The PDK used here is IHP SG13G2 with a modified .lib file: the timing, capacitance and power values were changed, while the .lef, .gds and wire RC files are unchanged. All results below are for the modified .lib, and differ from what the original PDK gives.

**config.mk**
```make
export PLATFORM = ihp-sg13g2
export DESIGN_NAME = wb_arbiter_flat
export DESIGN_NICKNAME = d
export VERILOG_FILES = /design/src/rtl/wb_pkg.sv /design/src/rtl/wb_arbiter_if.sv /design/src/rtl/rr_arbiter.sv /design/src/rtl/wb_arbiter.sv /design/src/flat_wrapper.sv
export SDC_FILE = /design/constraint.sdc
export NUM_CORES = 1
export LEC_CHECK = 0
export ABC_AREA = 0
export BUFFER_PORTS_ARGS = -buffer_cell sg13g2_buf_2
export CAP_MARGIN = 20
export CELL_PAD_IN_SITES_DETAIL_PLACEMENT = 1
export CELL_PAD_IN_SITES_GLOBAL_PLACEMENT = 1
export CORE_MARGIN = 30
export CORE_UTILIZATION = 35
export DETAILED_ROUTE_END_ITERATION = 8
export LIB_FILES = /design/modified/sg13g2_stdcell_typ_1p20V_25C.lib
export PLACE_DENSITY_LB_ADDON = 0.2
export SYNTH_ARGS = -nofsm -noshare
export SYNTH_HDL_FRONTEND = slang
export SYNTH_SLANG_ARGS = --single-unit
export TNS_END_PERCENT = 100
```
**constraint.sdc**
```tcl
create_clock -name clk -period 3.2 [get_ports clk]
set_input_delay 0.64 -clock clk [delete_from_list [all_inputs] [get_ports clk]]
set_output_delay 0.64 -clock clk [all_outputs]
set_load 0.02 [all_outputs]
```
**src/rtl/wb_pkg.sv**
```systemverilog
// Shared constants and helpers for the writeback arbiter and its scoreboard.
package wb_pkg;

  localparam int unsigned XLEN      = 64;
  localparam int unsigned REG_W     = 5;
  localparam int unsigned N_SRC_MAX = 4;
  localparam int unsigned NREGS     = 32;
  localparam int unsigned IDX_W     = $clog2(N_SRC_MAX);

  // OR-reduction of bit positions; exact for one-hot input, zero for no bits set.
  function automatic logic [IDX_W-1:0] onehot_to_idx(input logic [N_SRC_MAX-1:0] oh);
    logic [IDX_W-1:0] idx;
    idx = '0;
    for (int i = 0; i < int'(N_SRC_MAX); i++) begin
      if (oh[i]) idx = idx | IDX_W'(i);
    end
    return idx;
  endfunction

endpackage

```
**src/rtl/wb_arbiter_if.sv**
```systemverilog
// Writeback bus bundle: requester handshakes, register-file write port and scoreboard view.
interface wb_arbiter_if #(
  parameter int unsigned N_SRC = 3,
  parameter int unsigned XLEN  = wb_pkg::XLEN,
  parameter int unsigned REG_W = wb_pkg::REG_W
);
  import wb_pkg::*;

  logic [N_SRC-1:0]       req_v;
  logic [REG_W*N_SRC-1:0] req_rd;
  logic [XLEN*N_SRC-1:0]  req_d;
  logic [N_SRC-1:0]       req_rdy;
  logic [XLEN-1:0]        rf_d;
  logic [REG_W-1:0]       rf_rd;
  logic                   rf_wr;
  logic                   iss_v;
  logic [REG_W-1:0]       iss_rd;
  logic [REG_W-1:0]       chk_rs1;
  logic [REG_W-1:0]       chk_rs2;
  logic                   hazard;
  logic                   flush;
  logic [NREGS-1:0]       busy;

  modport slave (
    input  req_v, req_rd, req_d, iss_v, iss_rd, chk_rs1, chk_rs2, flush,
    output req_rdy, rf_d, rf_rd, rf_wr, hazard, busy
  );

  modport master (
    output req_v, req_rd, req_d, iss_v, iss_rd, chk_rs1, chk_rs2, flush,
    input  req_rdy, rf_d, rf_rd, rf_wr, hazard, busy
  );

endinterface

```
**src/rtl/rr_arbiter.sv**
```systemverilog
// Round-robin arbiter: grants the first request at or after the pointer, wrapping upward.
module rr_arbiter
  import wb_pkg::*;
#(
  parameter int unsigned N = 3
) (
  input  logic         clk,
  input  logic         rst,
  input  logic [N-1:0] req_i,
  output logic [N-1:0] gnt_o
);

  localparam int unsigned PtrW = (N > 1) ? $clog2(N) : 1;

  logic [PtrW-1:0] ptr_q, ptr_d;
  logic [PtrW:0]   sum;
  logic [PtrW-1:0] idx;
  logic            found;

  always_comb begin
    gnt_o = '0;
    ptr_d = ptr_q;
    sum   = '0;
    idx   = '0;
    found = 1'b0;
    // No grants while reset is held, so requesters cannot complete a handshake.
    if (!rst) begin
      for (int unsigned i = 0; i < N; i++) begin
        sum = {1'b0, ptr_q} + (PtrW+1)'(i);
        if (sum >= (PtrW+1)'(N)) sum = sum - (PtrW+1)'(N);
        idx = sum[PtrW-1:0];
        if (!found && req_i[idx]) begin
          found      = 1'b1;
          gnt_o[idx] = 1'b1;
          ptr_d      = (idx == PtrW'(N - 1)) ? '0 : idx + 1'b1;
        end
      end
    end
  end

  always_ff @(posedge clk or posedge rst) begin
    if (rst) ptr_q <= '0;
    else     ptr_q <= ptr_d;
  end

endmodule

```
**src/rtl/wb_arbiter.sv**
```systemverilog
// Writeback arbiter: shares the register-file write port among N_SRC producers and keeps
// the pending-destination scoreboard used for RAW stalls.
module wb_arbiter #(
  parameter int unsigned N_SRC = 3,
  parameter int unsigned XLEN  = wb_pkg::XLEN,
  parameter int unsigned REG_W = wb_pkg::REG_W
) (
  input logic        clk,
  input logic        rst,
  wb_arbiter_if.slave bus
);
  import wb_pkg::*;

  localparam int unsigned IdxW = (N_SRC > 1) ? $clog2(N_SRC) : 1;

  logic [N_SRC-1:0] gnt;
  logic [IdxW-1:0]  gnt_idx;
  logic [XLEN-1:0]  src_d  [N_SRC];
  logic [REG_W-1:0] src_rd [N_SRC];

  logic [XLEN-1:0]  rf_d_q, rf_d_d;
  logic [REG_W-1:0] rf_rd_q, rf_rd_d;
  logic             rf_wr_q, rf_wr_d;
  logic [NREGS-1:0] busy_q, busy_d;

  rr_arbiter #(
    .N (N_SRC)
  ) u_rr (
    .clk   (clk),
    .rst   (rst),
    .req_i (bus.req_v),
    .gnt_o (gnt)
  );

  for (genvar n = 0; n < int'(N_SRC); n++) begin : g_src
    assign src_d[n]  = bus.req_d[XLEN*n +: XLEN];
    assign src_rd[n] = bus.req_rd[REG_W*n +: REG_W];
  end

  assign gnt_idx = IdxW'(onehot_to_idx(N_SRC_MAX'(gnt)));

  always_comb begin
    rf_d_d  = rf_d_q;
    rf_rd_d = rf_rd_q;
    rf_wr_d = 1'b0;
    if (|gnt) begin
      rf_d_d  = src_d[gnt_idx];
      rf_rd_d = src_rd[gnt_idx];
      // Writes to x0 complete the handshake but never reach the register file.
      rf_wr_d = (src_rd[gnt_idx] != '0);
    end
  end

  always_comb begin
    busy_d = busy_q;
    if (rf_wr_q && rf_rd_q != '0) busy_d[rf_rd_q] = 1'b0;
    // Set after clear: a newly issued producer owns the register over the retiring one.
    if (bus.iss_v && bus.iss_rd != '0) busy_d[bus.iss_rd] = 1'b1;
    if (bus.flush) busy_d = '0;
    busy_d[0] = 1'b0;
  end

  always_ff @(posedge clk or posedge rst) begin
    if (rst) begin
      rf_d_q  <= '0;
      rf_rd_q <= '0;
      rf_wr_q <= 1'b0;
      busy_q  <= '0;
    end else begin
      rf_d_q  <= rf_d_d;
      rf_rd_q <= rf_rd_d;
      rf_wr_q <= rf_wr_d;
      busy_q  <= busy_d;
    end
  end

  assign bus.req_rdy = gnt;
  assign bus.rf_d    = rf_d_q;
  assign bus.rf_rd   = rf_rd_q;
  assign bus.rf_wr   = rf_wr_q;
  assign bus.busy    = busy_q;
  assign bus.hazard  = busy_q[bus.chk_rs1] | busy_q[bus.chk_rs2];

endmodule

```
**src/flat_wrapper.sv**
```systemverilog
// flat-port wrapper written by rule: the top's interface ports become plain ports
module wb_arbiter_flat import wb_pkg::*;
#(
  parameter int unsigned N_SRC = 3,
  parameter int unsigned XLEN  = wb_pkg::XLEN,
  parameter int unsigned REG_W = wb_pkg::REG_W
)
  (clk, rst, bus_req_v, bus_req_rd, bus_req_d, bus_iss_v, bus_iss_rd, bus_chk_rs1, bus_chk_rs2, bus_flush, bus_req_rdy, bus_rf_d, bus_rf_rd, bus_rf_wr, bus_hazard, bus_busy);
  wb_arbiter_if #(.N_SRC(N_SRC), .XLEN(XLEN), .REG_W(REG_W)) bus_i ();
  input logic clk;
  input logic rst;
  input wire logic [$bits(bus_i.req_v)-1:0] bus_req_v;
  input wire logic [$bits(bus_i.req_rd)-1:0] bus_req_rd;
  input wire logic [$bits(bus_i.req_d)-1:0] bus_req_d;
  input wire logic [$bits(bus_i.iss_v)-1:0] bus_iss_v;
  input wire logic [$bits(bus_i.iss_rd)-1:0] bus_iss_rd;
  input wire logic [$bits(bus_i.chk_rs1)-1:0] bus_chk_rs1;
  input wire logic [$bits(bus_i.chk_rs2)-1:0] bus_chk_rs2;
  input wire logic [$bits(bus_i.flush)-1:0] bus_flush;
  output wire logic [$bits(bus_i.req_rdy)-1:0] bus_req_rdy;
  output wire logic [$bits(bus_i.rf_d)-1:0] bus_rf_d;
  output wire logic [$bits(bus_i.rf_rd)-1:0] bus_rf_rd;
  output wire logic [$bits(bus_i.rf_wr)-1:0] bus_rf_wr;
  output wire logic [$bits(bus_i.hazard)-1:0] bus_hazard;
  output wire logic [$bits(bus_i.busy)-1:0] bus_busy;
  assign bus_i.req_v = bus_req_v;
  assign bus_i.req_rd = bus_req_rd;
  assign bus_i.req_d = bus_req_d;
  assign bus_i.iss_v = bus_iss_v;
  assign bus_i.iss_rd = bus_iss_rd;
  assign bus_i.chk_rs1 = bus_chk_rs1;
  assign bus_i.chk_rs2 = bus_chk_rs2;
  assign bus_i.flush = bus_flush;
  assign bus_req_rdy = bus_i.req_rdy;
  assign bus_rf_d = bus_i.rf_d;
  assign bus_rf_rd = bus_i.rf_rd;
  assign bus_rf_wr = bus_i.rf_wr;
  assign bus_hazard = bus_i.hazard;
  assign bus_busy = bus_i.busy;
  wb_arbiter #(.N_SRC(N_SRC), .XLEN(XLEN), .REG_W(REG_W)) u_core (.clk(clk), .rst(rst), .bus(bus_i));
endmodule
```
**ihp-sg13g2_excerpts/config.mk**
```make
# From ihp-sg13g2/config.mk (excerpt)
# The design's config.mk overrides what is set with ?=.
export DONT_USE_CELLS += \
sg13g2_lgcp_1 \
sg13g2_sighold \
sg13g2_slgcp_1 \
sg13g2_dfrbp_2
export MIN_ROUTING_LAYER    ?= Metal2
export MAX_ROUTING_LAYER    ?= Metal5
```
**ihp-sg13g2_excerpts/tech.lef**
```lef
# From ihp-sg13g2/lef/sg13g2_tech.lef (excerpt)
LAYER Metal1
  TYPE ROUTING ;
  DIRECTION HORIZONTAL ;
  PITCH 0.42 ;
  WIDTH 0.16 ;
END Metal1
LAYER Metal2
  TYPE ROUTING ;
  DIRECTION VERTICAL ;
  PITCH 0.48 ;
  WIDTH 0.20 ;
END Metal2
LAYER Metal3
  TYPE ROUTING ;
  DIRECTION HORIZONTAL ;
  PITCH 0.42 ;
  WIDTH 0.20 ;
END Metal3
LAYER Metal4
  TYPE ROUTING ;
  DIRECTION VERTICAL ;
  PITCH 0.48 ;
  WIDTH 0.20 ;
END Metal4
LAYER Metal5
  TYPE ROUTING ;
  DIRECTION HORIZONTAL ;
  PITCH 0.42 ;
  WIDTH 0.20 ;
END Metal5
# From ihp-sg13g2/lef/sg13g2_stdcell.lef (excerpt)
SITE CoreSite
  CLASS CORE ;
  SIZE 0.48 BY 3.78 ;
END CoreSite
```
**ihp-sg13g2_excerpts/setRC.tcl**
```tcl
# From ihp-sg13g2/setRC.tcl (excerpt)
# Resistance in kohm and capacitance in pF, per um of wire. Final timing uses extracted values instead.
set_layer_rc -layer Metal2 -resistance 2.53519E-03 -capacitance 1.69121E-04
set_layer_rc -layer Metal3 -resistance 1.54329E-03 -capacitance 1.82832E-04
set_layer_rc -layer Metal4 -resistance 6.31424E-04 -capacitance 1.66454E-04
set_layer_rc -layer Metal5 -resistance 6.84051E-04 -capacitance 8.57431E-05
set_wire_rc -signal -resistance 2.07259E-03 -capacitance 1.73072E-04
set_wire_rc -clock -resistance 2.48603E-03 -capacitance 1.44812E-04
```
**ihp-sg13g2_excerpts/modified/cells.lib**
```liberty
/* modified .lib (not the original values) */
/* Excerpt of the modified library that the flow read. It holds, for a selection of cell families,
   the type with the most instances after synthesis of the first run. Some cells of the worst setup
   path after synthesis of the first run are included. Delay tables are given for some arcs of that
   path, cut to the rows and columns near its slews and loads. Of an arc's conditions, only those
   that set its delay on the path are kept. Further tables are examples, with their first few index
   points only. Other cells, attributes and tables are omitted. */
/* /design/modified/sg13g2_stdcell_typ_1p20V_25C.lib (modified) */
library (sg13g2_stdcell_typ_1p20V_25C) {
  delay_model : table_lookup;
  capacitive_load_unit (1,pf);
  leakage_power_unit : "1pW";
  time_unit : "1ns";
  voltage_unit : "1V";
  input_threshold_pct_fall : 50;
  input_threshold_pct_rise : 50;
  nom_voltage : 1.2;
  output_threshold_pct_fall : 50;
  output_threshold_pct_rise : 50;
  slew_lower_threshold_pct_fall : 20;
  slew_lower_threshold_pct_rise : 20;
  slew_upper_threshold_pct_fall : 80;
  slew_upper_threshold_pct_rise : 80;
  power_lut_template (POWER_7x7ds1) {
    variable_1 : input_transition_time;
    variable_2 : total_output_net_capacitance;
  }
  lu_table_template (TIMING_DELAY_7x7ds1) {
    variable_1 : input_net_transition;
    variable_2 : total_output_net_capacitance;
  }
  power_lut_template (passive_POWER_7x1ds1) {
    variable_1 : input_transition_time;
  }
  cell (sg13g2_a21o_1) {
    area : 12.7008;
    pin (X) {
      direction : "output";
      function : "((A1*A2)+B1)";
      max_capacitance : 0.3;
      timing () {
        related_pin : "B1";
        timing_sense : positive_unate;
        timing_type : combinational;
        when : "(A1 * !A2)";
        cell_fall (TIMING_DELAY_7x7ds1) {
          index_1 ("0.0966, 0.174");
          index_2 ("0.001, 0.0234");
          values ( \
            "0.121325, 0.18566", \
            "0.144696, 0.210535" \
          );
        }
      }
    }
    pin (A1) {
      direction : "input";
      capacitance : 0.00225559;
      rise_capacitance : 0.00224928;
      fall_capacitance : 0.00226191;
    }
    pin (A2) {
      direction : "input";
      capacitance : 0.00233009;
      rise_capacitance : 0.00236665;
      fall_capacitance : 0.00229352;
    }
    pin (B1) {
      direction : "input";
      capacitance : 0.00218425;
      rise_capacitance : 0.00223765;
      fall_capacitance : 0.00213087;
    }
  }
  cell (sg13g2_a22oi_1) {
    area : 10.8486;
    cell_leakage_power : 116.647;
    pin (Y) {
      direction : "output";
      function : "!((A1*A2)+(B1*B2))";
      max_capacitance : 0.3;
    }
    pin (A1) {
      direction : "input";
      capacitance : 0.002576;
      rise_capacitance : 0.00255687;
      fall_capacitance : 0.00259512;
    }
    pin (A2) {
      direction : "input";
      capacitance : 0.00256942;
      rise_capacitance : 0.00261206;
      fall_capacitance : 0.00252679;
    }
    pin (B1) {
      direction : "input";
      capacitance : 0.00252143;
      rise_capacitance : 0.00263529;
      fall_capacitance : 0.00240758;
    }
    pin (B2) {
      direction : "input";
      capacitance : 0.00250277;
      rise_capacitance : 0.0025554;
      fall_capacitance : 0.00245016;
    }
  }
  cell (sg13g2_and3_1) {
    area : 12.7008;
    cell_leakage_power : 82.1307;
    pin (X) {
      direction : "output";
      function : "(A*B*C)";
      max_capacitance : 0.3;
      timing () {
        related_pin : "A";
        timing_sense : positive_unate;
        timing_type : combinational;
        cell_rise (TIMING_DELAY_7x7ds1) {
          index_1 ("0.0186, 0.0966, 0.174");
          index_2 ("0.001, 0.0234");
          values ( \
            "0.110577, 0.203575", \
            "0.149691, 0.243316", \
            "0.178164, 0.273677" \
          );
        }
      }
    }
    pin (A) {
      direction : "input";
      capacitance : 0.00281465;
      rise_capacitance : 0.00280675;
      fall_capacitance : 0.00282254;
    }
    pin (B) {
      direction : "input";
      capacitance : 0.002791;
      rise_capacitance : 0.00283775;
      fall_capacitance : 0.00274424;
    }
    pin (C) {
      direction : "input";
      capacitance : 0.00279995;
      rise_capacitance : 0.00286004;
      fall_capacitance : 0.00273987;
    }
  }
  cell (sg13g2_buf_1) {
    area : 7.2576;
    cell_leakage_power : 86.0473;
    pin (X) {
      direction : "output";
      function : "A";
      max_capacitance : 0.3;
    }
    pin (A) {
      direction : "input";
      capacitance : 0.00187861;
      rise_capacitance : 0.00190297;
      fall_capacitance : 0.00185426;
    }
  }
  cell (sg13g2_buf_16) {
    area : 45.36;
    pin (X) {
      direction : "output";
      function : "A";
      max_capacitance : 4.8;
      timing () {
        related_pin : "A";
        timing_sense : positive_unate;
        timing_type : combinational;
        cell_rise (TIMING_DELAY_7x7ds1) {
          index_1 ("0.0186, 0.0966");
          index_2 ("0.001, 0.3744, 0.624");
          values ( \
            "0.0671635, 0.15593, 0.208804", \
            "0.112332, 0.202531, 0.255293" \
          );
        }
        cell_fall (TIMING_DELAY_7x7ds1) {
          index_1 ("0.0186, 0.0966");
          index_2 ("0.001, 0.3744, 0.624");
          values ( \
            "0.0757475, 0.155472, 0.198374", \
            "0.120188, 0.201466, 0.244262" \
          );
        }
      }
    }
    pin (A) {
      direction : "input";
      capacitance : 0.0141514;
      rise_capacitance : 0.0143887;
      fall_capacitance : 0.0139141;
    }
  }
  cell (sg13g2_buf_8) {
    area : 23.5872;
    pin (X) {
      direction : "output";
      function : "A";
      max_capacitance : 2.4;
      timing () {
        related_pin : "A";
        timing_sense : positive_unate;
        timing_type : combinational;
        cell_rise (TIMING_DELAY_7x7ds1) {
          index_1 ("0.0186, 0.0966, 0.174");
          index_2 ("0.001, 0.1872, 0.312");
          values ( \
            "0.0670445, 0.154453, 0.207094", \
            "0.112414, 0.201234, 0.253696", \
            "0.141931, 0.233107, 0.285456" \
          );
        }
      }
    }
    pin (A) {
      direction : "input";
      capacitance : 0.0071096;
      rise_capacitance : 0.00722835;
      fall_capacitance : 0.00699086;
    }
  }
  cell (sg13g2_dfrbpq_1) {
    area : 48.9888;
    cell_leakage_power : 459.464;
    pin (Q) {
      direction : "output";
      function : "IQ";
      max_capacitance : 0.3;
      timing () {
        related_pin : "CLK";
        timing_sense : non_unate;
        timing_type : rising_edge;
        cell_rise (TIMING_DELAY_7x7ds1) {
          index_1 ("0.0186, 0.0966, 0.174");
          index_2 ("0.001, 0.0234");
          values ( \
            "0.140681, 0.1994", \
            "0.174495, 0.233732", \
            "0.197597, 0.256725" \
          );
        }
      }
    }
    pin (CLK) {
      direction : "input";
      capacitance : 0.00321283;
      rise_capacitance : 0.00344445;
      fall_capacitance : 0.00294261;
      internal_power () {
        rise_power (passive_POWER_7x1ds1) {
          index_1 ("0.0186, 0.0966");
          values ( \
            "0.0163493, 0.0157775" \
          );
        }
      }
    }
    pin (D) {
      direction : "input";
      capacitance : 0.00164676;
      rise_capacitance : 0.00163505;
      fall_capacitance : 0.00165848;
    }
    pin (RESET_B) {
      direction : "input";
      capacitance : 0.00590053;
      rise_capacitance : 0.00591204;
      fall_capacitance : 0.00589092;
    }
    ff (IQ,IQN) {
      clear : "RESET_B'";
      clocked_on : "CLK";
      next_state : "D";
    }
  }
  cell (sg13g2_inv_1) {
    area : 5.4432;
    cell_leakage_power : 28.3514;
    pin (Y) {
      direction : "output";
      function : "!(A)";
      max_capacitance : 0.3;
      timing () {
        related_pin : "A";
        timing_sense : negative_unate;
        timing_type : combinational;
        cell_rise (TIMING_DELAY_7x7ds1) {
          index_1 ("0.0186, 0.0966");
          index_2 ("0.001, 0.0234, 0.039, 0.0648, 0.108, 0.18, 0.3");
          values ( \
            "0.0137783, 0.0568809, 0.0858518, 0.133675, 0.213666, 0.347176, 0.56916", \
            "0.0266884, 0.0853439, 0.115469, 0.163447, 0.24351, 0.377577, 0.599121" \
          );
        }
      }
    }
    pin (A) {
      direction : "input";
      capacitance : 0.00243733;
      rise_capacitance : 0.00248132;
      fall_capacitance : 0.00239335;
    }
  }
  cell (sg13g2_mux2_1) {
    area : 18.144;
    cell_leakage_power : 172.437;
    pin (X) {
      direction : "output";
      function : "(!S*A0)+(S*A1)";
      max_capacitance : 0.3;
      timing () {
        related_pin : "A0";
        timing_sense : positive_unate;
        timing_type : combinational;
        cell_rise (TIMING_DELAY_7x7ds1) {
          index_1 ("0.0186, 0.0966, 0.174");
          index_2 ("0.001, 0.0234");
          values ( \
            "0.0800954, 0.151691", \
            "0.1161, 0.188033", \
            "0.1406, 0.213439" \
          );
        }
      }
      internal_power () {
        related_pin : "S";
        rise_power (POWER_7x7ds1) {
          index_1 ("0.0186, 0.0966");
          index_2 ("0.001, 0.0234");
          values ( \
            "0.0147044, 0.0153209", \
            "0.0145564, 0.0151417" \
          );
        }
      }
    }
    pin (A0) {
      direction : "input";
      capacitance : 0.00230786;
      rise_capacitance : 0.0023431;
      fall_capacitance : 0.00227261;
    }
    pin (A1) {
      direction : "input";
      capacitance : 0.00239423;
      rise_capacitance : 0.00242933;
      fall_capacitance : 0.00235913;
    }
    pin (S) {
      direction : "input";
      capacitance : 0.00419176;
      rise_capacitance : 0.00423017;
      fall_capacitance : 0.00415334;
    }
  }
  cell (sg13g2_nand2_1) {
    area : 7.2576;
    cell_leakage_power : 57.6844;
    pin (Y) {
      direction : "output";
      function : "!(A*B)";
      max_capacitance : 0.3;
      timing () {
        related_pin : "B";
        timing_sense : negative_unate;
        timing_type : combinational;
        cell_fall (TIMING_DELAY_7x7ds1) {
          index_1 ("0.6408, 1.263, 2.5074");
          index_2 ("0.001, 0.0234, 0.039");
          values ( \
            "0.084042, 0.235652, 0.303153", \
            "0.108998, 0.320506, 0.40927", \
            "0.145574, 0.43689, 0.562389" \
          );
        }
      }
    }
    pin (A) {
      direction : "input";
      capacitance : 0.00291479;
      rise_capacitance : 0.00295692;
      fall_capacitance : 0.00287266;
    }
    pin (B) {
      direction : "input";
      capacitance : 0.0030079;
      rise_capacitance : 0.00312699;
      fall_capacitance : 0.0028888;
    }
  }
  cell (sg13g2_nor2_1) {
    area : 7.2576;
    cell_leakage_power : 75.4604;
    pin (Y) {
      direction : "output";
      function : "!(A+B)";
      max_capacitance : 0.3;
      timing () {
        related_pin : "A";
        timing_sense : negative_unate;
        timing_type : combinational;
        cell_rise (TIMING_DELAY_7x7ds1) {
          index_1 ("0.0186, 0.0966");
          index_2 ("0.001, 0.0234");
          values ( \
            "0.0423674, 0.174646", \
            "0.0662667, 0.20608" \
          );
        }
      }
    }
    pin (A) {
      direction : "input";
      capacitance : 0.00337515;
      rise_capacitance : 0.00334352;
      fall_capacitance : 0.00340679;
    }
    pin (B) {
      direction : "input";
      capacitance : 0.00324016;
      rise_capacitance : 0.00332197;
      fall_capacitance : 0.00315833;
    }
  }
  cell (sg13g2_o21ai_1) {
    area : 9.072;
    cell_leakage_power : 54.4552;
    pin (Y) {
      direction : "output";
      function : "!((A1+A2)*B1)";
      max_capacitance : 0.3;
      timing () {
        related_pin : "A1";
        timing_sense : negative_unate;
        timing_type : combinational;
        cell_rise (TIMING_DELAY_7x7ds1) {
          index_1 ("0.0186, 0.0966, 0.174");
          index_2 ("0.001, 0.0234, 0.039");
          values ( \
            "0.0835519, 0.279534, 0.41373", \
            "0.119185, 0.32004, 0.45459", \
            "0.142355, 0.354706, 0.489749" \
          );
        }
      }
      internal_power () {
        related_pin : "B1";
        rise_power (POWER_7x7ds1) {
          index_1 ("0.0186, 0.0966");
          index_2 ("0.001, 0.0234");
          values ( \
            "0.00170888, 0.00222709", \
            "0.00155412, 0.00198893" \
          );
        }
      }
    }
    pin (A1) {
      direction : "input";
      capacitance : 0.00428187;
      rise_capacitance : 0.00439951;
      fall_capacitance : 0.00416423;
    }
    pin (A2) {
      direction : "input";
      capacitance : 0.00424256;
      rise_capacitance : 0.00447998;
      fall_capacitance : 0.00400515;
    }
    pin (B1) {
      direction : "input";
      capacitance : 0.00407623;
      rise_capacitance : 0.00419052;
      fall_capacitance : 0.00396194;
    }
  }
  cell (sg13g2_or2_1) {
    area : 9.072;
    cell_leakage_power : 72.3838;
    pin (X) {
      direction : "output";
      function : "(A+B)";
      max_capacitance : 0.3;
      timing () {
        related_pin : "A";
        timing_sense : positive_unate;
        timing_type : combinational;
        cell_rise (TIMING_DELAY_7x7ds1) {
          index_1 ("0.0186, 0.0966, 0.174");
          index_2 ("0.001, 0.0234, 0.039");
          values ( \
            "0.038893, 0.0844153, 0.114384", \
            "0.064536, 0.110419, 0.140425", \
            "0.0810729, 0.127556, 0.157533" \
          );
        }
      }
    }
    pin (A) {
      direction : "input";
      capacitance : 0.00283906;
      rise_capacitance : 0.00282819;
      fall_capacitance : 0.00284992;
    }
    pin (B) {
      direction : "input";
      capacitance : 0.00264169;
      rise_capacitance : 0.0027013;
      fall_capacitance : 0.00258206;
    }
  }
  cell (sg13g2_tielo) {
    area : 7.2576;
    cell_leakage_power : 49.7493;
    pin (L_LO) {
      direction : "output";
      function : "0";
    }
  }
}
```
The following results are with the modified .lib, not the original.
==> After elaboration in Yosys (flattened, before gate mapping) <==
Index checks and enable logic that the tools add are counted.
W data, S select, Z words.
{ "classes": {"order_cmp": 16, "n_reduce_logical": 17, "muxes": 54, "bitwise_logic": 8, "add_sub_neg": 8, "n_eq_ne": 3} }
{ "ops": {"columns": ["op", "count"], "rows": [
  ["$bmux W64 S2", 1],
  ["$mux W64", 2],
  ["$mux W32", 3],
  ["$and A32 B32 Y32", 1],
  ["$not A32 Y32", 1],
  ["$or A32 B32 Y32", 1],
  ["$mux W2", 13],
  ["$lt A5 B6 Y1 const B", 4],
  ["$mux W3", 6],
  ["$mux W1", 16],
  ["$reduce_bool A5 Y1", 3],
  ["$bmux W1 S5", 2],
  ["$bmux W5 S2", 1],
  ["$demux W1 S5", 2],
  ["$ge A5 B1 Y1 const B", 2],
  ["$mux W5", 2],
  ["$logic_and A1 B1 Y1", 9],
  ["$lt A2 B3 Y1 const B", 3],
  ["$add A2 B1 Y2 const B", 3],
  ["$bmux W1 S2", 3],
  ["$demux W1 S2", 3],
  ["$eq A2 B2 Y1 const B", 3],
  ["$ge A2 B1 Y1 const B", 3],
  ["$ge A3 B2 Y1 const B", 2],
  ["13 further kinds", 17]
]} }
{ "totals": {"input_bits": 229, "output_inout_bits": 106, "elab_cells": 111, "regBits": 103} }

==> Longest topological paths before layout <==
Gate-level depths: netlist of the first run.
{ "depth": {"ltp_word": 23, "mapped_depth": 11} }

==> Hierarchy <==
Synthesis of the first run repeated with hierarchy kept, for this count alone.
{ "hier_totals": {"hier_cells": 810, "area_unflattened_um2": 11836.5} }
{ "modules_own_cells": {"columns": ["mod", "area_each_um2", "instances", "cells_per_inst"], "rows": [
  ["wb_arbiter", 11442.7, 1, 780],
  ["rr_arbiter", 393.7, 1, 30]
]} }

==> Worst setup path after synthesis of the first run <==
Ideal clock, no wire load.
{ "synth_path": {"path_type": "input to output", "startpoint": "input port rst", "endpoint": "output port bus_req_rdy[2]", "path_stages": 8, "arrival_time_ns": 2.472, "n_path_buf": 4, "slack_ns": 0.088, "required_time_ns": 2.560, "path_cell_list": "buf_16 > inv_1 > nand2_1 > a21o_1 > buf_4 > inv_1 > buf_8 > buf_16"} }
{ "synth_between": {"elab_chain_cells": 1} }
{ "synth_lines": {"columns": ["item", "line_no", "source"], "rows": [
  ["start, declared", "flat_wrapper.sv:11", "input logic rst;"],
  ["$mux W3", "rr_arbiter.sv:27", "if (!rst) begin"],
  ["end, declared", "flat_wrapper.sv:20", "output wire logic [$bits(bus_i.req_rdy)-1:0] bus_req_rdy;"]
]} }
Every way passes these cells.

==> Final worst setup path of the first run <==
{ "layout_path": {"startpoint": "input port bus_chk_rs1[0]", "endpoint": "output port bus_hazard"} }
{ "layout_between": {"elab_chain_cells": 3} }
{ "layout_lines": {"columns": ["item", "line_no", "source"], "rows": [
  ["start, declared", "flat_wrapper.sv:17", "input wire logic [$bits(bus_i.chk_rs1)-1:0] bus_chk_rs1;"],
  ["$bmux W1 S5", "wb_arbiter.sv:82", "assign bus.hazard = busy_q[bus.chk_rs1] | busy_q[bus.chk_rs2];"],
  ["$mux W1 (not written as such)", "wb_arbiter.sv:82", null],
  ["$or A1 B1 Y1", "wb_arbiter.sv:82", null],
  ["end, declared", "flat_wrapper.sv:24", "output wire logic [$bits(bus_i.hazard)-1:0] bus_hazard;"]
]} }
Every way passes these cells. The select of a mux whose other input is x is not followed.

==> Cells and area after synthesis of the first run, for the excerpt's cell types <==
{ "synth_cells_by_type": {"columns": ["lib_cell", "count", "total_area_um2"], "rows": [
  ["o21ai_1", 152, 1378.9],
  ["nand2_1", 109, 791.1],
  ["dfrbpq_1", 103, 5045.8],
  ["mux2_1", 70, 1270.1],
  ["nor2_1", 44, 319.3],
  ["or2_1", 34, 308.4],
  ["a22oi_1", 22, 238.7],
  ["buf_1", 20, 145.2],
  ["buf_16", 18, 816.5],
  ["buf_8", 18, 424.6],
  ["inv_1", 9, 49.0],
  ["a21o_1", 5, 63.5],
  ["and3_1", 4, 50.8],
  ["tielo", 1, 7.3],
  ["types not in the excerpt (21)", 118, 1698.3],
  ["all cells", 727, 12607.4]
]} }

==> Slew, load and delay along the worst setup path after synthesis of the first run <==
Ideal clock, no wire load.
{ "synth_launch": {"path_type": "input to output", "port_arrival_ns": 0.6400} }
{ "synth_arcs": {"columns": ["lib_cell", "pins", "edge_in_out", "input_transition_ns", "fanout", "load_cap_pF", "cell_delay_ns", "out_arrival_ns"], "rows": [
  ["buf_16", "A->X", "fall->fall", 0.0000, 7, 0.0264, 0.0706, 0.7106],
  ["inv_1", "A->Y", "fall->rise", 0.0244, 106, 0.6194, 1.1621, 1.8727],
  ["nand2_1", "B->Y", "rise->fall", 1.6711, 1, 0.0021, 0.1330, 2.0057],
  ["a21o_1", "B1->X", "fall->fall", 0.1262, 1, 0.0029, 0.1359, 2.1416],
  ["buf_4", "A->X", "fall->fall", 0.0290, 6, 0.0186, 0.0956, 2.2372],
  ["inv_1", "A->Y", "fall->rise", 0.0354, 1, 0.0072, 0.0295, 2.2666],
  ["buf_8", "A->X", "rise->rise", 0.0270, 6, 0.0670, 0.1030, 2.3696],
  ["buf_16", "A->X", "rise->rise", 0.0559, 10, 0.0596, 0.1028, 2.4724]
]} }
{ "synth_path_end": {"arrival_time_ns": 2.4724, "required_time_ns": 2.5600, "slack_ns": 0.0876} }

The following results are with the modified .lib, not the original.
==> results of run 1 <==
-- stage by stage --
| stage | hold WS (ns) | total power [mW] | setup slack, ns | instance area [um2] |
|---|---|---|---|---|
| after floorplan | 0.294 | 3.78 | 0.0875 | 12600 |
| after global placement | 0.251 | 4.03 | 0.753 | 14800 |
| after detailed placement | 0.255 | 4.04 | 0.728 | 14800 |
| after CTS | 0.265 | 5.16 | 0.754 | 15700 |
| after global routing | 0.274 | 5.30 | 0.682 | 15700 |
| final | 0.261 | 5.12 | 0.770 | 15700 |
-- sequential cells by signal (all words and copies together), names as in the netlist --
name and flops:
u_core.bus.rf_d 64, u_core.bus.busy 31, u_core.bus.rf_rd 5, u_core.u_rr.ptr_q 2, u_core.bus.rf_wr 1
-- placed cells by master (no fill, tap or decap), types with 5 or more instances in the layout --
cell type,count
a21o_1,5
a21oi_1,16
a22oi_1,22
buf_1,76
buf_16,16
buf_2,342
buf_4,9
dfrbpq_1,103
inv_1,9
mux2_1,70
mux4_1,17
nand2_1,109
nand2b_1,14
nor2_1,44
nor2b_1,6
o21ai_1,152
or2_1,34
or2_2,33
-- cells by family after synthesis --
| family | after synthesis | synth area share (%) |
|---|---|---|
| simple gates | 264 | 17.6 |
| compound gates | 200 | 15.1 |
| flops | 103 | 40.0 |
| mux | 87 | 15.2 |
| buf+inv | 72 | 12.0 |
| other cells | 1 | 0.0576 |
-- worst max-delay path by stage --
stage,slack (ns),startpoint,cells past startpoint,endpoint
2_1_floorplan,0.09,rst,8,bus_req_rdy[2]
3_3_place_gp,0.75,bus_req_v[0],8,u_core.bus.rf_d[60]
3_5_place_dp,0.73,bus_req_v[0],8,u_core.bus.rf_d[60]
4_1_cts,0.75,bus_chk_rs1[0],8,bus_hazard
5_1_grt,0.68,bus_chk_rs1[0],8,bus_hazard
6_report,0.77,bus_chk_rs1[0],8,bus_hazard
-- worst max-delay path, delay by kind of cell --
kind | cells | cell delay [ns]
buf+inv | 3 | 0.49
simple gates | 1 | 0.06
mux | 2 | 0.43
compound gates | 2 | 0.17
-- cell type report --
class	instances	area, um2	area share [%]
clock buffer	26	880	5.61
inverter	10	56.2	0.359
multi-input combinational	551	6040	38.5
sequential	103	5050	32.2
tie	1	7.26	0.0463
timing repair buffer	418	3650	23.3
-- per-layer routing --
| metal | vias to the layer above | part of all wire (%) | track usage [%] |
|---|---|---|---|
| Metal1 | 3378 | - | - |
| Metal2 | 3128 | 53 | 20.5 |
| Metal3 | 71 | 46 | 13.8 |
| Metal4 | 0 | 1.3 | 0 |
| Metal5 | - | 0 | 0 |
-- power by group through the flow --
stage | clock (mW) | combinational, mW | sequential (mW)
after floorplan | 0 | 0.693 | 3.09
after global placement | 0 | 1.03 | 3.00
after detailed placement | 0 | 1.04 | 3.00
after CTS | 1.14 | 1.04 | 2.98
after global routing | 1.19 | 1.12 | 2.99
final | 1.12 | 1.03 | 2.97
==> results.md, run 1 <==
* Final Skew at 0.00283 ns
* Row count at 50
* Metal2 Wirelength at 21.5 mm
* Clk pwr share at 21.8%
* Synth Area per Inst at 17.3 um2
* Die height at 250 um
* Vias/cell at 5.93
* H-tree levels at 4
* Ant. Diodes at 0
* GRT Total Usage at 8.42%
* Gate power share at 20.1%
* RSZ-0062 raised after global routing: false
* Starting Density at 35.3%
* Hold path start: u_core.bus.rf_d[60]
* Final Hold Vio Count at 0
* Metal3 wire length at 18.7 mm
* Area grow syn2layout at 24.4%
* Hold endpoint: u_core.bus.rf_d[60]
* Leakage dissipation at 1050 nW
* Initial DRT Pass Iterations at 4
* #FFs+latches synth at 103
* Num CTS Buffers at 17
* Post-Route Setup TNS at 0 ns
* Peak supply drop at 3670 uV
* R2r worst-path depth at 8
* Final net count at 1331
* # setup viols final at 0
* CP cell instances: buf_2 > buf_1 > mux4_1 > mux2_1 > a21oi_1 > o21ai_1 > nand2b_1 > buf_2
* Vias in the first global route at 7255
* Final HPWL DP at 35.3 mm
* Power Density at 327 nW/um2
* Netlist cell types at 35
* Wirelength per Cell at 36.7 um
* Max Cap Viol at 0
* Layout cell share with drive strength beyond 1 at 36.8%
* Reg2reg start: u_core.u_rr.ptr_q[1]
* DRC Markers at 0
* Failing checks: fanout limit
* Post-CTS setup buffer count at 0
* Fin util at 43.9%
* Largest net degree at the start of global routing at 17
* Most frequent cell after synthesis: o21ai_1
* Worst-path maximum fanout at 6
* Synth top area share at 40.0%
* Initial antenna violation count at 0
* Finished Layout Cells at 1109
* Critical path's most frequent cell: buf_2
* Worst min path class: flop to flop
* Worst hold path cell count at 2
* Clock Path Buffers at 2
* P_sw at 1.01 mW
* CP startpoint kind: input port
* I/O pin count at 335
* Fill count at 2579
* Internal power at 4.11 mW
* Clk sink count at 103
* Worst skew pair latency at 0.34 ns
* Sw frac at 19.8%
* Mapped Cells at 727
* Port Buffers at 333
* Type of the worst setup path: input port to output pin
* Post-CTS Resized at 0
* Root buffer cell: buf_8
* Metal4 WL post-DR at 511 um
* Core area at 35700 um2
* Max-fanout violation count at 1
* Syn nets at 956
* Area contributors post-synth: dfrbpq_1 (40%), o21ai_1 (11%), mux2_1 (10%)
* Sequential share of power at 58.1%
* Synth top cells by count: o21ai_1 (152), nand2_1 (109), dfrbpq_1 (103)
* Max incr delay on CP at 0.31 ns
* Final Max Tran Viols at 0
* Final worst path period share at 75.9%
* Yosys warnings at 1
* Mapped Area at 12600 um2
* Die width at 250 um
* Fmax achieved at 0.411 GHz
* CP required at 2.56 ns
* Min cycle time layout at 2.43 ns
* R2R setup slack at 1.30 ns
* Global-route wire length before repair at 57.1 mm
* Status: complete, but fails checks
* Vias at 6577
* 1st-iter DRT viols at 312
* Commonest register cell after synthesis: dfrbpq_1
* CTS tree: built
* Post-synthesis sequential area ratio at 40.0%
* Reg-to-reg endpoint: u_core.bus.rf_d[59]
* Global route overflow at 0
* Relative slew slack at 70.5%
* Hold_buf cts at 0
* Cell taking the most area after synthesis: dfrbpq_1
* Clock transition at the registers of the reported paths at 0.04 ns
* Worst Tran Pin Value at 0.739 ns
* Inst Count DP at 1083
* Die Area at 62400 um2
* Crit path DAT at 1.79 ns
* CP endpoint kind: output pin
* GP Congestion at 0.622
* Total routed wirelength at 40.6 mm
* Max stage delay cell, worst path: mux4_1
* Antenna viol nets, final at 0
* Tap cells at 0
Note: power is estimated with default switching activity, not from simulation.
==> run 2: changes to the inputs <==
--- a/config.mk
+++ b/config.mk
@@ -5,13 +5,13 @@
 export SDC_FILE = /design/constraint.sdc
 export NUM_CORES = 1
 export LEC_CHECK = 0
-export ABC_AREA = 0
+export ABC_AREA = 1
 export BUFFER_PORTS_ARGS = -buffer_cell sg13g2_buf_2
 export CAP_MARGIN = 20
 export CELL_PAD_IN_SITES_DETAIL_PLACEMENT = 1
 export CELL_PAD_IN_SITES_GLOBAL_PLACEMENT = 1
 export CORE_MARGIN = 30
-export CORE_UTILIZATION = 35
+export CORE_UTILIZATION = 33
 export DETAILED_ROUTE_END_ITERATION = 8
 export LIB_FILES = /design/modified/sg13g2_stdcell_typ_1p20V_25C.lib
 export PLACE_DENSITY_LB_ADDON = 0.2
==> constraint.sdc (replaced) <==
create_clock -name clk -period 2 [get_ports clk]
set_input_delay 0.4 -clock clk [delete_from_list [all_inputs] [get_ports clk]]
set_output_delay 0.4 -clock clk [all_outputs]
set_load 0.02 [all_outputs]
The following results are with the modified .lib, not the original.
==> run 2 against run 1 <==
The flow still finishes with violations (fanout limit). First-iteration DRC count rose by 1.9%. Synthesized cell count rose by 41%. Sequential power rose by 96%. Clock-buffer cell count did not move. Non-clock buffer count rose by 26. Register-to-register slack got worse by 0.88 ns. Cell area rose by 6.2%. Critical path type unchanged. Critical endpoint unchanged. Largest cell class unchanged. Largest power group unchanged.
==> results.md, run 2 <==
* Status: complete, but fails checks
* Failing checks: fanout limit
* Critical path's most frequent cell: nand3_1
* Crit path DAT at 1.46 ns (-0.33 ns)
* Worst Tran Pin Value at 0.379 ns (-0.360 ns)
* Mapped Area at 13200 um2 (+4.3%)
* Die width at 260 um (+3.9%)
* Starting Density at 33.6% (-1.7 points)
* Core area at 39200 um2 (+9.5%)
* Max stage delay cell, worst path: buf_1
* Syn nets at 1251 (+31%)
* Post-DP Area at 15800 um2 (+6.6%)
* CP cell instances: buf_2 > buf_1 > buf_1 > nand2_1 > nand3_1 > nand3_1 > a21o_1 > nand3_1 > o21ai_1 > nand2_1 > buf_2
* Final HPWL DP at 39.9 mm (+13%)
* Die Area at 67400 um2 (+8.0%)
* Total routed wirelength at 46.4 mm (+14%)
* Layout cell share with drive strength beyond 1 at 32.4% (-4.4 points)
* Netlist cell types at 22 (-37%)
* Die height at 260 um (+3.9%)
* Sw frac at 30.7% (+11 points)
* Initial antenna violation count at 0 (unchanged)
* Gate power share at 34.7% (+15 points)
* CP startpoint kind: input port
* Tap cells at 0 (unchanged)
* Setup crit start: bus_chk_rs2[2]
* Yosys warnings at 1 (unchanged)
* Area share of and/or/nand/nor cells after synthesis at 30.2% (+13 points)
* Clock transition at the registers of the reported paths at 0.04 ns (about the same)
* H-tree levels at 4 (unchanged)
* Internal power at 8.07 mW (+97%)
* Commonest non-fill, non-tap cells in the layout: buf_2 (355), nand2_1 (276), o21ai_1 (204)
* Root buffer cell: buf_8
* Antenna viol nets, final at 0 (unchanged)
* Global-route wire length before repair at 67.0 mm (+17%)
* Vias at 8029 (+22%)
* Clk sink count at 103 (unchanged)
* Clock Path Buffers at 2 (unchanged)
* Post-CTS Resized at 0 (unchanged)
* Post-Route Setup TNS at 0 ns (unchanged)
* GRT Total Usage at 8.88% (+0.46 points)
* Cell taking the most area after synthesis: dfrbpq_1
* Leakage dissipation at 1140 nW (+8.6%)
* Mapped Cells at 1022 (+41%)
* Main combinational cell family by area after synthesis: simple AND/OR/NAND/NOR gates
* Hold_buf cts at 0 (unchanged)
* Synth top cells by count: nand2_1 (276), o21ai_1 (204), nand3_1 (137)
* Post-CTS setup buffer count at 0 (unchanged)
* Relative slew slack at 84.9% (+14 points)
* RSZ-0062 raised after global routing: false
* Max-fanout violation count at 1 (unchanged)
* Largest net degree at the start of global routing at 17 (unchanged)
* Commonest non-fill, non-tap cell in the layout: buf_2
* CP required at 1.60 ns (-0.96 ns)
* Hold path start: u_core.bus.rf_d[19]
* Sequential share of power at 49.9% (-8.2 points)
* P_sw at 3.58 mW (+250%)
* Clk pwr share at 15.5% (-6.3 points)
* Worst min path class: flop to flop
* Row count at 52 (+4.0%)
* Compound-Gate Fraction of Synth Area at 15.3% (+0.28 points)
* Worst skew pair latency at 0.34 ns (about the same)
* Min cycle time layout at 1.86 ns
* Type of the worst setup path: input port to output pin
* Vias/cell at 5.66 (-4.6%)
* Most frequent cell after synthesis: nand2_1
* Final worst path period share at 93.2%
* DRC Markers at 0 (unchanged)
* 1st-iter DRT viols at 318 (+1.9%)
* #FFs+latches synth at 103 (unchanged)
* CP endpoint kind: output pin
* Final Hold Vio Count at 0 (unchanged)
* Num CTS Buffers at 17 (unchanged)
* Final Max Tran Viols at 0 (unchanged)
* Power Density at 700 nW/um2 (+110%)
* Max FFs per register at 64 (unchanged)
* Mux contribution to synthesized area at 0% (-15 points)
* Final Skew at 0.00247 ns (-0.000360 ns)
* Max incr delay on CP at 0.24 ns (-0.07 ns)
* I/O pin count at 335 (unchanged)
* # setup viols final at 0 (unchanged)
* Vias in the first global route at 8705 (+20%)
* Area grow syn2layout at 26.6%
* Ant. Diodes at 0 (unchanged)
* XOR/XNOR Fraction of Synth Area at 0% (unchanged)
* Initial DRT Pass Iterations at 4 (unchanged)
* Area contributors post-synth: dfrbpq_1 (38%), nand2_1 (15%), o21ai_1 (14%)
* Final net count at 1641 (+23%)
* Max Cap Viol at 0 (unchanged)
* Fmax achieved at 0.536 GHz
* GP Congestion at 0.611 (-1.8%)
* Final instance area at 16700 um2 (+6.2%)
* Commonest register cell after synthesis: dfrbpq_1
* Synth top area share at 38.4% (-1.7 points)
* Peak supply drop at 11700 uV (+220%)
* Reg2reg start: u_core.u_rr.ptr_q[1]
* Wirelength per Cell at 32.7 um (-11%)
* Worst-path maximum fanout at 8 (+2)
* Synth Area per Inst at 12.9 um2 (-26%)
* CTS tree: built
* Port Buffers at 333 (unchanged)
* Global route overflow at 0 (unchanged)
* Post-synthesis sequential area ratio at 38.4% (-1.7 points)
run 2: cell types whose count changed in the layout (fill, tap and decap cells not counted), sizes merged, moves of 7 or more:
cell / before / now
a21o: 5 / 12
a21oi: 17 / 1
a22oi: 22 / 0
buf: 444 / 470
inv: 10 / 143
mux2: 70 / 0
mux4: 17 / 0
nand2: 110 / 312
nand3: 4 / 137
nor2: 45 / 9
nor2b: 7 / 0
o21ai: 152 / 204
or2: 67 / 0
run 2: area by class of cell:
class	instances	area, um2
fillers	3010	22500
multi-input cells	702	5990
flip-flops and latches	103	5050
repair buffers	444	3870
clock buffers	26	880
inverters	143	864
tie cells	1	7.26
run 2: per-stage QoR:
step	hold slack (ns)	cells	total power, mW	utilization [%]	worst slack (ns)
2_1_floorplan	0.282	1022	8.88	-	0.173
3_3_place_gp	0.256	1393	9.87	40.3	0.198
3_5_place_dp	0.259	1393	9.95	40.3	0.158
4_1_cts	0.270	1419	11.8	42.5	0.136
5_1_grt	0.280	1419	12.3	42.5	0.00862
6_report	0.265	1419	11.7	42.5	0.136
run 2: final timing paths:
| path | endpoint | slack [ns] | depth (start not counted) |
|---|---|---|---|
| worst max-delay path | bus_hazard | 0.14 | 11 |
| worst min-delay path | u_core.bus.rf_d[19] | 0.27 | 2 |
| worst max register to register | u_core.bus.rf_d[62] | 0.42 | 18 |
| worst min register to register | u_core.bus.rf_d[19] | 0.27 | 2 |
| max in group asynchronous | u_core.bus.rf_d[34] | 0.66 | 6 |
| min in group asynchronous | u_core.bus.busy[1] | 0.75 | 4 |
run 2: power groups by stage:
stage | clock (mW) | sequential (mW) | combinational (mW)
floorplan | 0 | 6.19 | 2.69
global route | 1.92 | 5.88 | 4.49
global placement | 0 | 5.86 | 4.02
finish | 1.81 | 5.81 | 4.04
CTS | 1.85 | 5.82 | 4.09
detailed placement | 0 | 5.86 | 4.08
run 2: critical path: cells and delay by family:
family	cells	cell delay [ns]
AOI/OAI and AO/OA	2	0.18
buffers and inverters	4	0.66
and+or+nand+nor	5	0.24
run 2: per-layer routing:
layer / up-vias / track usage (%) / routed length (um)
Metal2: 3740 / 20.3 / 22500
Metal3: 152 / 15.7 / 22800
Metal4: 0 / 0 / 1070
Metal5: - / 0 / 0
Metal1: 4137 / - / -
run 2: cells by family (layout without fill, tap and decap cells):
| group | Yosys count | after routing |
|---|---|---|
| flip-flops | 103 | 103 |
| buffers and inverters | 216 | 613 |
| AND/OR/NAND/NOR | 485 | 485 |
| AO/OA/AOI/OAI | 217 | 217 |
| other | 1 | 1 |
==> run 3: changes to the inputs <==
--- a/config.mk
+++ b/config.mk
@@ -8,10 +8,7 @@
 export ABC_AREA = 1
 export BUFFER_PORTS_ARGS = -buffer_cell sg13g2_buf_2
 export CAP_MARGIN = 20
-export CELL_PAD_IN_SITES_DETAIL_PLACEMENT = 1
-export CELL_PAD_IN_SITES_GLOBAL_PLACEMENT = 1
-export CORE_MARGIN = 30
-export CORE_UTILIZATION = 33
+export CORE_UTILIZATION = 35
 export DETAILED_ROUTE_END_ITERATION = 8
 export LIB_FILES = /design/modified/sg13g2_stdcell_typ_1p20V_25C.lib
 export PLACE_DENSITY_LB_ADDON = 0.2
The following results are with the modified .lib, not the original.
==> run 3 against run 2 <==
The run still ends with fanout limit unresolved. Final cell count down 0.35%. First-iteration DRC count increased by 39%. Global-route usage is 0.78 points higher. Critical endpoint unchanged. Highest routed layer unchanged.
==> results.md, run 3 (same netlist as run 2, synthesis figures left out) <==
* Status: complete, but fails checks
* Failing checks: fanout limit
* Leakage dissipation at 1110 nW (-2.8%)
* Crit path DAT at 1.34 ns (-0.12 ns)
* Relative slew slack at 86.8% (+1.9 points)
* Peak supply drop at 25100 uV (+110%)
* CTS tree: built
* Tap cells at 0 (unchanged)
* Vias in the first global route at 8067 (-7.3%)
* CP cell instances: buf_2 > inv_1 > buf_2 > o21ai_1 > inv_1 > o21ai_1 > nand3_1 > nand3_1 > nand3_1 > o21ai_1 > nand2_1 > buf_2
* DRC Markers at 0 (unchanged)
* Reg-to-reg endpoint: u_core.bus.rf_d[7]
* Pre-CTS setup slack at 0.217 ns (+0.0590 ns)
* Metal3 wire length at 18.6 mm (-18%)
* Core area at 36600 um2 (-6.6%)
* Global route overflow at 0 (unchanged)
* Max Cap Viol at 0 (unchanged)
* Post-CTS Resized at 0 (unchanged)
* Antenna viol nets, final at 0 (unchanged)
* Metal2 Wirelength at 18.8 mm (-17%)
* RSZ-0062 raised after global routing: false
* Clk sink count at 103 (unchanged)
* Clock transition at the registers of the reported paths at 0.04 ns (about the same)
* # setup viols final at 0 (unchanged)
* Die height at 229 um (-12%)
* Final worst path period share at 86.9% (-6.3 points)
* Port Buffers at 333 (unchanged)
* Initial DRT Pass Iterations at 4 (unchanged)
* Root buffer cell: buf_8
* Final Skew at 0.00392 ns (+0.00144 ns)
* Fmax achieved at 0.576 GHz (+7.3%)
* Total routed wirelength at 38.5 mm (-17%)
* Worst path bufs/invs at 5 (+1)
* Layout cell share with drive strength beyond 1 at 32.0% (-0.38 points)
* Type of the worst setup path: input port to output pin
* Worst min path class: flop to flop
* Initial antenna violation count at 0 (unchanged)
* CP endpoint kind: output pin
* Starting Density at 36.0% (+2.4 points)
* I/O pin count at 335 (unchanged)
* 1st-iter DRT viols at 442 (+39%)
* Area grow syn2layout at 26.2%
* Final Max Tran Viols at 0 (unchanged)
* GP Congestion at 0.626 (+2.4%)
* Metal4 WL post-DR at 1.11 mm (+4.4%)
* Min cycle time layout at 1.74 ns (-0.127 ns)
* Stages on worst setup path at 12 (+1)
* Final HPWL DP at 32.2 mm (-19%)
* Max FFs per register at 64 (unchanged)
* Num CTS Buffers at 17 (unchanged)
* Worst hold path cell count at 2 (unchanged)
* Max incr delay on CP at 0.17 ns (-0.07 ns)
* Largest net degree at the start of global routing at 17 (unchanged)
* R2R setup slack at 0.44 ns (+0.02 ns)
* Final hold slack at 0.266 ns (+0.000985 ns)
* Post-CTS setup buffer count at 0 (unchanged)
* GRT Total Usage at 9.66% (+0.78 points)
* Hold_buf cts at 0 (unchanged)
* R2r worst-path depth at 18 (unchanged)
* Final Hold Vio Count at 0 (unchanged)
* CP startpoint kind: input port
* Setup crit start: bus_chk_rs2[2]
* Commonest non-fill, non-tap cell in the layout: buf_2
* Ant. Diodes at 0 (unchanged)
* Wirelength per Cell at 27.2 um (-17%)
* Crit path capture: bus_hazard
* Worst Tran Pin Value at 0.332 ns (-0.0467 ns)
* Max-fanout violation count at 1 (unchanged)
* Vias at 7764 (-3.3%)
* Post-Route Setup TNS at 0 ns (unchanged)
* Max stage delay cell, worst path: buf_2
* Global-route wire length before repair at 57.3 mm (-14%)
* Die width at 229 um (-12%)
* Final Worst Setup Slack at 0.262 ns (+0.127 ns)
* CP required at 1.60 ns (about the same)
* Worst skew pair latency at 0.34 ns (about the same)
* Clock Path Buffers at 2 (unchanged)
* Reg2reg start: u_core.u_rr.ptr_q[1]
* Worst-path maximum fanout at 8 (unchanged)
* Final net count at 1636 (-0.30%)
* Die Area at 52400 um2 (-22%)
* Row count at 50 (-3.8%)
* Delay-heaviest family, CP: buffers and inverters
* Vias/cell at 5.49 (-3.0%)
* Power Density at 693 nW/um2 (-1.0%)
* Commonest non-fill, non-tap cells in the layout: buf_2 (348), nand2_1 (276), o21ai_1 (204)
* H-tree levels at 4 (unchanged)
## run 3: changes by cell type in the layout (fill, tap and decap cells not counted), sizes merged
cell and change:
buf -5
## run 3: worst min-delay path, stage by stage, from the launching register on
cell and delay, ns:
dfrbpq_1 0.16, nand2_1 0.03, o21ai_1 0.04
## run 3: area by class of cell
type / count / area (um2)
Clock buffer: 26 / 880
Fill cell: 2376 / 20000
Inverter: 143 / 864
Multi-Input combinational cell: 702 / 5990
Sequential cell: 103 / 5050
Tie cell: 1 / 7.26
Timing Repair Buffer: 439 / 3820
## run 3: how the worst min path moves through the flow
stage / end / start / slack [ns]
after global routing: u_core.bus.rf_d[21] / u_core.bus.rf_d[21] / 0.28
final: u_core.bus.rf_d[0] / u_core.bus.rf_d[0] / 0.27
after CTS: u_core.bus.rf_d[4] / u_core.bus.rf_d[4] / 0.27
after floorplan: u_core.u_rr.ptr_q[0] / u_core.u_rr.ptr_q[0] / 0.28
after detailed placement: u_core.bus.rf_d[28] / u_core.bus.rf_d[28] / 0.26
after global placement: u_core.bus.rf_d[16] / u_core.bus.rf_d[16] / 0.26
## run 3: per-layer routing
layer | vias to the layer above | share of wire, % | global-route usage (%)
Metal1 | 4119 | - | -
Metal2 | 3485 | 49 | 22.3
Metal3 | 160 | 48 | 16.7
Metal4 | 0 | 2.9 | 0.100
Metal5 | - | 0 | 0
## run 3: report_power, final
part | internal [mW] | switching [mW] | total, mW
logic | 1.32 | 2.53 | 3.86
clock network | 1.17 | 0.646 | 1.82
registers | 5.56 | 0.269 | 5.83
total | 8.06 | 3.45 | 11.5
## run 3: metrics by stage
| stage | total power [mW] | util, % | cell area (um2) | instances |
|---|---|---|---|---|
| final | 11.5 | 45.4 | 16600 | 1414 |
| after CTS | 11.6 | 45.4 | 16600 | 1414 |
| after floorplan | 8.88 | - | 13200 | 1022 |
| after global placement | 9.75 | 43.0 | 15700 | 1388 |
| after global routing | 12.1 | 45.4 | 16600 | 1414 |
| after detailed placement | 9.77 | 43.0 | 15700 | 1388 |
